`src/rtl/tile_fetch_addr_if.sv`:
```
// Handshake bundle between the tile controller, tile_fetch_addr and the line-buffer fetch stage.
// The slave modport is the address generator's view; master is the surrounding logic.
interface tile_fetch_addr_if #(
    parameter int DIM_W  = 16,
    parameter int ADDR_W = 32
);
    logic                      cfg_valid;
    logic                      cfg_ready;
    logic [DIM_W-1:0]          cfg_img_h;
    logic [DIM_W-1:0]          cfg_img_w;
    logic [ADDR_W-1:0]         cfg_base;

    logic                      desc_valid;
    logic                      desc_ready;
    logic signed [DIM_W:0]     desc_in_row;
    logic signed [DIM_W:0]     desc_in_col;
    logic [DIM_W-1:0]          desc_in_h;
    logic [DIM_W-1:0]          desc_in_w;

    logic                      pix_valid;
    logic                      pix_ready;
    logic [ADDR_W-1:0]         pix_addr;
    logic                      pix_pad;
    logic [2*DIM_W-1:0]        pix_buf_idx;
    logic                      pix_first;
    logic                      pix_last;
    logic                      done;

    modport master (
        output cfg_valid, cfg_img_h, cfg_img_w, cfg_base,
        output desc_valid, desc_in_row, desc_in_col, desc_in_h, desc_in_w,
        output pix_ready,
        input  cfg_ready, desc_ready,
        input  pix_valid, pix_addr, pix_pad, pix_buf_idx, pix_first, pix_last, done
    );

    modport slave (
        input  cfg_valid, cfg_img_h, cfg_img_w, cfg_base,
        input  desc_valid, desc_in_row, desc_in_col, desc_in_h, desc_in_w,
        input  pix_ready,
        output cfg_ready, desc_ready,
        output pix_valid, pix_addr, pix_pad, pix_buf_idx, pix_first, pix_last, done
    );
endinterface

```
`src/rtl/tile_fetch_addr.sv`:
```
// Walks one input window per descriptor in raster order, emitting a beat per cycle with the
// feature-map word address, or a padding flag when the pixel lies outside the image.
module tile_fetch_addr #(
    parameter int DIM_W  = 16,
    parameter int ADDR_W = 32
) (
    input logic              clk,
    input logic              rst,
    tile_fetch_addr_if.slave bus
);
    localparam logic [1:0] ST_IDLE = 2'd0;
    localparam logic [1:0] ST_RUN  = 2'd1;
    localparam logic [1:0] ST_DONE = 2'd2;
    localparam int         IDX_W   = 2 * DIM_W;

    logic [1:0]            state_q, state_d;
    logic                  cfg_loaded_q, cfg_loaded_d;
    logic [DIM_W-1:0]      img_h_q, img_h_d;
    logic [DIM_W-1:0]      img_w_q, img_w_d;
    logic [ADDR_W-1:0]     base_q, base_d;
    logic signed [DIM_W:0] in_row_q, in_row_d;
    logic signed [DIM_W:0] in_col_q, in_col_d;
    logic [DIM_W-1:0]      h_q, h_d;
    logic [DIM_W-1:0]      w_q, w_d;
    logic [DIM_W-1:0]      r_q, r_d;
    logic [DIM_W-1:0]      c_q, c_d;

    logic signed [DIM_W+1:0] ir;
    logic signed [DIM_W+1:0] ic;
    logic                    pad;
    logic                    col_end;
    logic                    row_end;
    logic                    cfg_acc;
    logic                    desc_acc;
    logic                    beat_acc;
    logic                    desc_zero;

    // Sign bit catches top/left padding; the extra headroom bit keeps in_row + r from wrapping.
    function automatic logic out_of_image(input logic signed [DIM_W+1:0] row,
                                          input logic signed [DIM_W+1:0] col,
                                          input logic [DIM_W-1:0]        img_h,
                                          input logic [DIM_W-1:0]        img_w);
        return row[DIM_W+1] || (row >= $signed({2'b00, img_h})) ||
               col[DIM_W+1] || (col >= $signed({2'b00, img_w}));
    endfunction

    // Only called for in-image pixels, so row/col are non-negative; the sum wraps at ADDR_W.
    function automatic logic [ADDR_W-1:0] pixel_addr(input logic [ADDR_W-1:0]       base,
                                                     input logic signed [DIM_W+1:0] row,
                                                     input logic signed [DIM_W+1:0] col,
                                                     input logic [DIM_W-1:0]        img_w);
        logic [ADDR_W-1:0] row_a;
        logic [ADDR_W-1:0] col_a;
        logic [ADDR_W-1:0] w_a;
        row_a = ADDR_W'($unsigned(row));
        col_a = ADDR_W'($unsigned(col));
        w_a   = ADDR_W'(img_w);
        return base + row_a * w_a + col_a;
    endfunction

    assign ir = $signed({in_row_q[DIM_W], in_row_q}) + $signed({2'b00, r_q});
    assign ic = $signed({in_col_q[DIM_W], in_col_q}) + $signed({2'b00, c_q});

    assign pad       = out_of_image(ir, ic, img_h_q, img_w_q);
    assign col_end   = (c_q == w_q - DIM_W'(1));
    assign row_end   = (r_q == h_q - DIM_W'(1));
    assign cfg_acc   = bus.cfg_valid && (state_q == ST_IDLE);
    assign desc_acc  = bus.desc_valid && (state_q == ST_IDLE) && cfg_loaded_q;
    assign beat_acc  = bus.pix_ready && (state_q == ST_RUN);
    assign desc_zero = (bus.desc_in_h == '0) || (bus.desc_in_w == '0);

    always_comb begin
        state_d      = state_q;
        cfg_loaded_d = cfg_loaded_q;
        img_h_d      = img_h_q;
        img_w_d      = img_w_q;
        base_d       = base_q;
        in_row_d     = in_row_q;
        in_col_d     = in_col_q;
        h_d          = h_q;
        w_d          = w_q;
        r_d          = r_q;
        c_d          = c_q;

        if (cfg_acc) begin
            img_h_d      = bus.cfg_img_h;
            img_w_d      = bus.cfg_img_w;
            base_d       = bus.cfg_base;
            cfg_loaded_d = 1'b1;
        end

        case (state_q)
            ST_IDLE: begin
                if (desc_acc) begin
                    in_row_d = bus.desc_in_row;
                    in_col_d = bus.desc_in_col;
                    h_d      = bus.desc_in_h;
                    w_d      = bus.desc_in_w;
                    r_d      = '0;
                    c_d      = '0;
                    state_d  = desc_zero ? ST_DONE : ST_RUN;
                end
            end
            ST_RUN: begin
                if (beat_acc) begin
                    if (col_end) begin
                        c_d = '0;
                        r_d = r_q + DIM_W'(1);
                    end else begin
                        c_d = c_q + DIM_W'(1);
                    end
                    if (col_end && row_end) begin
                        state_d = ST_DONE;
                    end
                end
            end
            ST_DONE: state_d = ST_IDLE;
            default: state_d = ST_IDLE;
        endcase
    end

    always_ff @(posedge clk or posedge rst) begin
        if (rst) begin
            state_q      <= ST_IDLE;
            cfg_loaded_q <= 1'b0;
            img_h_q      <= '0;
            img_w_q      <= '0;
            base_q       <= '0;
            in_row_q     <= '0;
            in_col_q     <= '0;
            h_q          <= '0;
            w_q          <= '0;
            r_q          <= '0;
            c_q          <= '0;
        end else begin
            state_q      <= state_d;
            cfg_loaded_q <= cfg_loaded_d;
            img_h_q      <= img_h_d;
            img_w_q      <= img_w_d;
            base_q       <= base_d;
            in_row_q     <= in_row_d;
            in_col_q     <= in_col_d;
            h_q          <= h_d;
            w_q          <= w_d;
            r_q          <= r_d;
            c_q          <= c_d;
        end
    end

    // Beat outputs derive only from registered state, so they hold while the consumer stalls.
    assign bus.cfg_ready   = (state_q == ST_IDLE);
    assign bus.desc_ready  = (state_q == ST_IDLE) && cfg_loaded_q;
    assign bus.pix_valid   = (state_q == ST_RUN);
    assign bus.pix_pad     = pad;
    assign bus.pix_addr    = pad ? '0 : pixel_addr(base_q, ir, ic, img_w_q);
    assign bus.pix_buf_idx = IDX_W'(r_q) * IDX_W'(w_q) + IDX_W'(c_q);
    assign bus.pix_first   = (r_q == '0) && (c_q == '0);
    assign bus.pix_last    = col_end && row_end;
    assign bus.done        = (state_q == ST_DONE);
endmodule

```
`src/flat_wrapper.sv`:
```
// flat-port wrapper written by rule: the top's interface ports become plain ports
module tile_fetch_addr_flat 
#(
    parameter int DIM_W  = 16,
    parameter int ADDR_W = 32
)
  (clk, rst, bus_cfg_valid, bus_cfg_img_h, bus_cfg_img_w, bus_cfg_base, bus_desc_valid, bus_desc_in_row, bus_desc_in_col, bus_desc_in_h, bus_desc_in_w, bus_pix_ready, bus_cfg_ready, bus_desc_ready, bus_pix_valid, bus_pix_addr, bus_pix_pad, bus_pix_buf_idx, bus_pix_first, bus_pix_last, bus_done);
  tile_fetch_addr_if #(.DIM_W(DIM_W), .ADDR_W(ADDR_W)) bus_i ();
  input logic clk;
  input logic rst;
  input wire logic [$bits(bus_i.cfg_valid)-1:0] bus_cfg_valid;
  input wire logic [$bits(bus_i.cfg_img_h)-1:0] bus_cfg_img_h;
  input wire logic [$bits(bus_i.cfg_img_w)-1:0] bus_cfg_img_w;
  input wire logic [$bits(bus_i.cfg_base)-1:0] bus_cfg_base;
  input wire logic [$bits(bus_i.desc_valid)-1:0] bus_desc_valid;
  input wire logic [$bits(bus_i.desc_in_row)-1:0] bus_desc_in_row;
  input wire logic [$bits(bus_i.desc_in_col)-1:0] bus_desc_in_col;
  input wire logic [$bits(bus_i.desc_in_h)-1:0] bus_desc_in_h;
  input wire logic [$bits(bus_i.desc_in_w)-1:0] bus_desc_in_w;
  input wire logic [$bits(bus_i.pix_ready)-1:0] bus_pix_ready;
  output wire logic [$bits(bus_i.cfg_ready)-1:0] bus_cfg_ready;
  output wire logic [$bits(bus_i.desc_ready)-1:0] bus_desc_ready;
  output wire logic [$bits(bus_i.pix_valid)-1:0] bus_pix_valid;
  output wire logic [$bits(bus_i.pix_addr)-1:0] bus_pix_addr;
  output wire logic [$bits(bus_i.pix_pad)-1:0] bus_pix_pad;
  output wire logic [$bits(bus_i.pix_buf_idx)-1:0] bus_pix_buf_idx;
  output wire logic [$bits(bus_i.pix_first)-1:0] bus_pix_first;
  output wire logic [$bits(bus_i.pix_last)-1:0] bus_pix_last;
  output wire logic [$bits(bus_i.done)-1:0] bus_done;
  assign bus_i.cfg_valid = bus_cfg_valid;
  assign bus_i.cfg_img_h = bus_cfg_img_h;
  assign bus_i.cfg_img_w = bus_cfg_img_w;
  assign bus_i.cfg_base = bus_cfg_base;
  assign bus_i.desc_valid = bus_desc_valid;
  assign bus_i.desc_in_row = bus_desc_in_row;
  assign bus_i.desc_in_col = bus_desc_in_col;
  assign bus_i.desc_in_h = bus_desc_in_h;
  assign bus_i.desc_in_w = bus_desc_in_w;
  assign bus_i.pix_ready = bus_pix_ready;
  assign bus_cfg_ready = bus_i.cfg_ready;
  assign bus_desc_ready = bus_i.desc_ready;
  assign bus_pix_valid = bus_i.pix_valid;
  assign bus_pix_addr = bus_i.pix_addr;
  assign bus_pix_pad = bus_i.pix_pad;
  assign bus_pix_buf_idx = bus_i.pix_buf_idx;
  assign bus_pix_first = bus_i.pix_first;
  assign bus_pix_last = bus_i.pix_last;
  assign bus_done = bus_i.done;
  tile_fetch_addr #(.DIM_W(DIM_W), .ADDR_W(ADDR_W)) u_core (.clk(clk), .rst(rst), .bus(bus_i));
endmodule
```
`config.mk`:
```
export PLATFORM = asap7
export DESIGN_NAME = tile_fetch_addr_flat
export DESIGN_NICKNAME = d
export VERILOG_FILES = /design/src/rtl/tile_fetch_addr_if.sv /design/src/rtl/tile_fetch_addr.sv /design/src/flat_wrapper.sv
export SDC_FILE = /design/constraint.sdc
export NUM_CORES = 2
export LEC_CHECK = 0
export ABC_CLOCK_PERIOD_IN_PS = 3560
export BUFFER_PORTS_ARGS = -buffer_cell BUFx2_ASAP7_75t_R
export CAP_MARGIN = 25
export CORE_MARGIN = 1.5
export CORE_UTILIZATION = 55
export CORNER = WC
export CTS_CLUSTER_SIZE = 25
export DETAILED_ROUTE_END_ITERATION = 8
export GPL_TIMING_DRIVEN = 1
export PLACE_DENSITY_LB_ADDON = 0.1
export SLEW_MARGIN = 30
export SYNTH_ARGS = -nofsm -noshare
export SYNTH_HDL_FRONTEND = slang
export SYNTH_SLANG_ARGS = --single-unit
```
`constraint.sdc`:
```
# times in ps, capacitances in fF
create_clock -name clk -period 3560 [get_ports clk]
set_clock_uncertainty 20 [all_clocks]
set_input_delay 356 -clock clk [delete_from_list [all_inputs] [get_ports clk]]
set_output_delay 356 -clock clk [all_outputs]
set_load 0.5 [all_outputs]
```
# == Word level (Yosys, flattened, before mapping) ==
# Index checks and enable logic that the tools add are counted.
# totals
input_bits,135
ff_bits,165
word_cells,66
output_inout_bits,71
# op_classes
reduce_logical,21
n_eq_ne,8
n_lt_le_gt_ge,2
multipliers,2
muxes,13
n_addsub,9
# ops
operator,count
16-bit 2-to-1 mux,5
16-bit logical NOT,4
16-bit case mux with 2 select lines,2
17-bit by 17-bit adder with 18-bit output,2
18-bit by 17-bit >= comparator with 1-bit output,2
"16-bit by 1-bit adder with 16-bit output, second input constant",2
32-bit by 16-bit adder with 32-bit output,1
32-bit by 18-bit adder with 32-bit output,1
32-bit adder,1
16-bit == test,2
16-bit by 16-bit multiplier with 32-bit output,1
18-bit by 16-bit multiplier with 32-bit output,1
32-bit 2-to-1 mux,1
"16-bit by 1-bit subtractor with 16-bit output, second input constant",2
2-bit 2-to-1 mux,4
"2-bit by 1-bit inequality test with 1-bit output, second input constant",4
1-bit logical AND,7
3-bit AND reduction,2
1-bit logical OR,4
2-bit case mux with 2 select lines,1
4-bit AND reduction,1
"2-bit by 1-bit == test with 1-bit output, second input constant",1
"2-bit == test, second input constant",1
2-bit logical NOT,1
2 further kinds,2

# == Longest topological paths before layout ==
# depth
depth_word,6
depth_mapped,35
ltp_nobuf,31

# == Least setup slack after synthesis ==
# No wires, ideal clock.
# synth_path
kind,register -> output
start,reg u_core.r_q[0]
end,out bus_pix_addr[28]
arrival_time_ps,1881.5
path_buffers,4
path_slack_ps,1302.5
path_stages_with_launch,34
t_required_ps,3184.0
path_cell_list,DFFASRHQNx1 -> BUFx2 -> BUFx2 -> BUFx2 -> NOR2x1 -> FAx1 -> MAJx2 -> OA21x2 -> OR4x1 -> AND2x2 -> OA21x2 -> XNOR2x2 -> BUFx2 -> NOR2x1 -> FAx1 -> INVx1 -> FAx1 -> INVx1 -> FAx1 -> INVx1 -> FAx1 -> FAx1 -> FAx1 -> XOR2x2 -> NAND2x1 -> OA21x2 -> OA211x2 -> OA21x2 -> AOI211x1 -> OR3x1 -> AO32x1 -> OR3x1 -> XOR2x2 -> AND3x1
# synth_between
elab_chain_len,6
elab_cells_between_ends,9
cone_classes,3 x add/sub; 1 x mul; 1 x order compare; 1 x mux; 3 x reduce/logical
# synth_lines
item,line_no,source
start: declaration,tile_fetch_addr.sv:25,"logic [DIM_W-1:0] r_q, r_d;"
start signal: assignment,tile_fetch_addr.sv:145,r_q <= r_d;
17-bit by 17-bit adder with 18-bit output *,tile_fetch_addr.sv:61,"assign ir = $signed({in_row_q[DIM_W], in_row_q}) + $signed({2'b00, r_q});"
branches (longest 4 deep; another with 18-bit by 16-bit multiplier with 32-bit output),-,
32-bit 2-to-1 mux *,tile_fetch_addr.sv:155,"assign bus.pix_addr = pad ? '0 : pixel_addr(base_q, ir, ic, img_w_q);"
end: declaration,flat_wrapper.sv:24,output wire logic [$bits(bus_i.pix_addr)-1:0] bus_pix_addr;
# Every way passes the cells marked *.

# == Worst setup path in the final report ==
# layout_path
start,reg u_core.r_q[0]
end,out bus_pix_addr[31]
# The elaborated chain is that of the path after synthesis.

==> results by group <==
Floorplan
  – Die Width: 31.4 um
  – Die ar.: 983 um2
  – Effective utilization at floorplan: 55.6%
  – Die Height: 31.4 um
  – Rows: 104
  – Num ports: 206
  – Core Area: 795 um2

Logic synthesis
  – Seq/Total Area, Yosys: 14.1%
  – Yosys warns: 1
  – Cell count after synthesis: 3757
  – Area leader, netlist: FAx1
  – Post-synth top cells: INVx1, FAx1, NOR2x1, XNOR2x2, BUFx2
  – Synthesized area: 442 um2
  – Synth top area cells: FAx1, DFFASRHQNx1, NOR2x1
  – Number of distinct library cells after synthesis: 45
  – Post-synthesis async set-or-reset flop share: 100%
  – Share of the synthesized area in the top cell type: 21.8%
  – FF+latch count, synth: 165
  – Synthesized area per cell: 0.118 um2
  – Count leader, synth: INVx1
  – Primary FF master, synth: DFFASRHQNx1

GRT
  – Largest net degree at the start of global routing: 83
  – First-pass GRT wire length: 16.1 mm
  – All-Layer GR Usage: 12.7%
  – Vias in the first global route: 29500
  – Grt ovf: 0

CTS
  – TritonCTS clock tree: done
  – Clock Pin Slew Worst Setup and Hold Paths: 24 ps
  – Max Root-Sink Buffers: 2
  – CTS Sinks: 165
  – Num CTS Buffers: 17
  – Post-CTS Setup Inserts: 0
  – PostCTS Resize Cnt: 0
  – CTS Hold Bufs: 0
  – H-tree depth: 4
  – Later-pin clock latency in the skew report: 126 ps
  – CTS Root Cell: BUFx8

STA
  – Final Slew Violations: 0
  – Final hold vios: 0
  – Fin worst setup slack: 1130 ps
  – Maximum clock frequency: 0.412 GHz
  – Unrepaired setup endpoints after global routing: false
  – Setup TNS: 0 ps
  – Fin crit period: 2430 ps
  – Setup Viol. Count Final: 0
  – Final Cycle Share: 68.3%
  – Rel. slew slack: 30.0%
  – Slew at the pin closest to its max-slew limit: 224 ps

Critical path
  – WP depth: 33
  – Crit-path max cell delay: 141 ps
  – Most frequent CP cell: FAx1
  – Worst reg2reg path depth: 12
  – CP delay by family, top: adder cells
  – Critical path class: register to output port
  – CP Launch Point: u_core.r_q[0]
  – Critical path's slowest cell: FAx1
  – Critical Path Source Type: register
  – CP Capture Type: output port
  – Reg2reg start: u_core.w_q[4]
  – Arrival time worst endpoint: 2054 ps
  – Count of buffer and inverter cells on the critical path: 7
  – Critical Path RT: 3184 ps
  – Max FO, Critical Path: 28
  – R2r setup slk: 2581 ps

Routing
  – DR vias/cell: 7.31
  – DR pass1 iterations: 4
  – Post-route ant nets: 0
  – Initial DRC count: 676
  – Avg WL per Cell: 2.40 um
  – Via count: 31400
  – DRC: 0
  – Final wirelength: 10.3 mm

Placed design
  – Inst Count DP: 4254
  – Routability cong.: 0.596
  – Port Buf Inserts: 205
  – HPWL after DPL: 8.34 mm
  – Setup WS pre-CTS: 1263 ps

Hold path
  – Worst Hold Class: register to register
  – Hold path startpoint: u_core.w_q[12]
  – Hold path depth: 2

Power and ir drop
  – NetSw: 0.289 mW
  – Power Density: 1410 nW/um2
  – Lkg Pwr: 6490 nW
  – Switching share of power: 43.2%
  – Seq pwr share: 6.7%
  – Comb pwr share: 85.4%
  – Clock Power Share: 7.9%
  – Max IR drop VDD: 0.00139 V
  – Internal: 0.374 mW

Final layout
  – Diode count: 0
  – Final non-filler cell total: 4298
  – Fillers: 4556
  – Area Growth Syn to Fin: 7.03%
  – Share of cells above drive strength 1: 32.9%
  – Final nets: 4631
  – Core Util, Final: 59.6%

Outcome
  – Status: finished, final reports clean

Run
  – Max-cap violation count: 0
==> per-layer routing <==
metal | GRT usage (%) | wire, um
M2 | 28.3 | 3460
M3 | 27.5 | 5420
M4 | 3.51 | 1160
M5 | 2.49 | 280
M6 | 0 | 0
M7 | 0 | 0
==> power by group through the flow <==
stage,sequential (mW),clock [mW],combinational [mW]
after floorplan,0.0398,0,0.494
after global placement,0.0456,0,0.567
after detailed placement,0.0456,0,0.571
after CTS,0.0448,0.0535,0.573
after global routing,0.0449,0.0550,0.601
final,0.0446,0.0529,0.572
==> cell type report <==
type	count	area, um2	area share (%)
clock buffers	17	5.31	1.12
tie cells	165	7.22	1.53
well taps	261	7.61	1.61
multi-input cells	2650	331	70.0
inverters	717	31.4	6.64
clock inverters	15	3.37	0.712
repair buffers	308	24.3	5.13
flip-flops and latches	165	62.5	13.2
==> through the flow <==
step                total power, mW  instance area (um2)  hold WS, ps
global placement              0.613                  460         83.1
CTS                           0.672                  472         83.6
global route                  0.701                  473         85.7
floorplan                     0.534                  449         81.1
detailed placement            0.616                  463         82.9
finish                        0.670                  473         82.8
==> final timing paths <==
kind                                 endpoint
min in group asynchronous  u_core.in_col_q[6]
max reg2reg                    u_core.r_q[14]
min reg2reg                    u_core.w_q[12]
max                          bus_pix_addr[31]
max in group asynchronous   u_core.base_q[29]
min                            u_core.w_q[12]
==> flip-flops by register name (all words and copies together) (netlist names) <==
name,flops
u_core.cfg_loaded_q,1
u_core.img_h_q,16
u_core.in_col_q,17
u_core.state_q,2
u_core.w_q,16
u_core.h_q,16
u_core.in_row_q,17
u_core.img_w_q,16
u_core.c_q,16
u_core.r_q,16
u_core.base_q,32
==> cell families after synthesis <==
| kind of cell | after synthesis | synth area share (%) |
|---|---|---|
| and+or+nand+nor | 1235 | 25.1 |
| buffers and inverters | 941 | 10.9 |
| adders and majority gates | 540 | 23.8 |
| AOI/OAI and AO/OA | 511 | 12.9 |
| xor gates and xnor gates | 364 | 13.2 |
| DFF | 165 | 14.1 |
| other | 1 | 0.00989 |
==> worst min-delay path, stage by stage, from the launching register on <==
cell	delay [ps]
DFFASRHQNx1	86
NAND2x1	17
OA21x2	24
==> placed cells by master (no fill, tap or decap), drive strengths merged, types with 8 or more instances in the layout <==
cell	synthesis	layout
NOR2	433	433
AND4	27	27
OR5	9	9
OA22	12	12
AOI21	24	24
OAI21	47	47
OR2	182	182
OA21	201	201
NOR3	8	8
OA211	31	31
FA	472	472
XNOR2	233	233
AND5	12	12
XOR2	131	131
MAJ	68	68
TIEHI	1	165
AO21	125	125
AND3	110	110
DFFASRHQN	165	165
AND2	107	107
NAND2	183	183
AO221	11	11
OR4	43	43
BUF	224	325
AOI211	9	9
INV	717	725
OR3	114	114
AO22	10	10
Power figures use the tool's default switching activity.
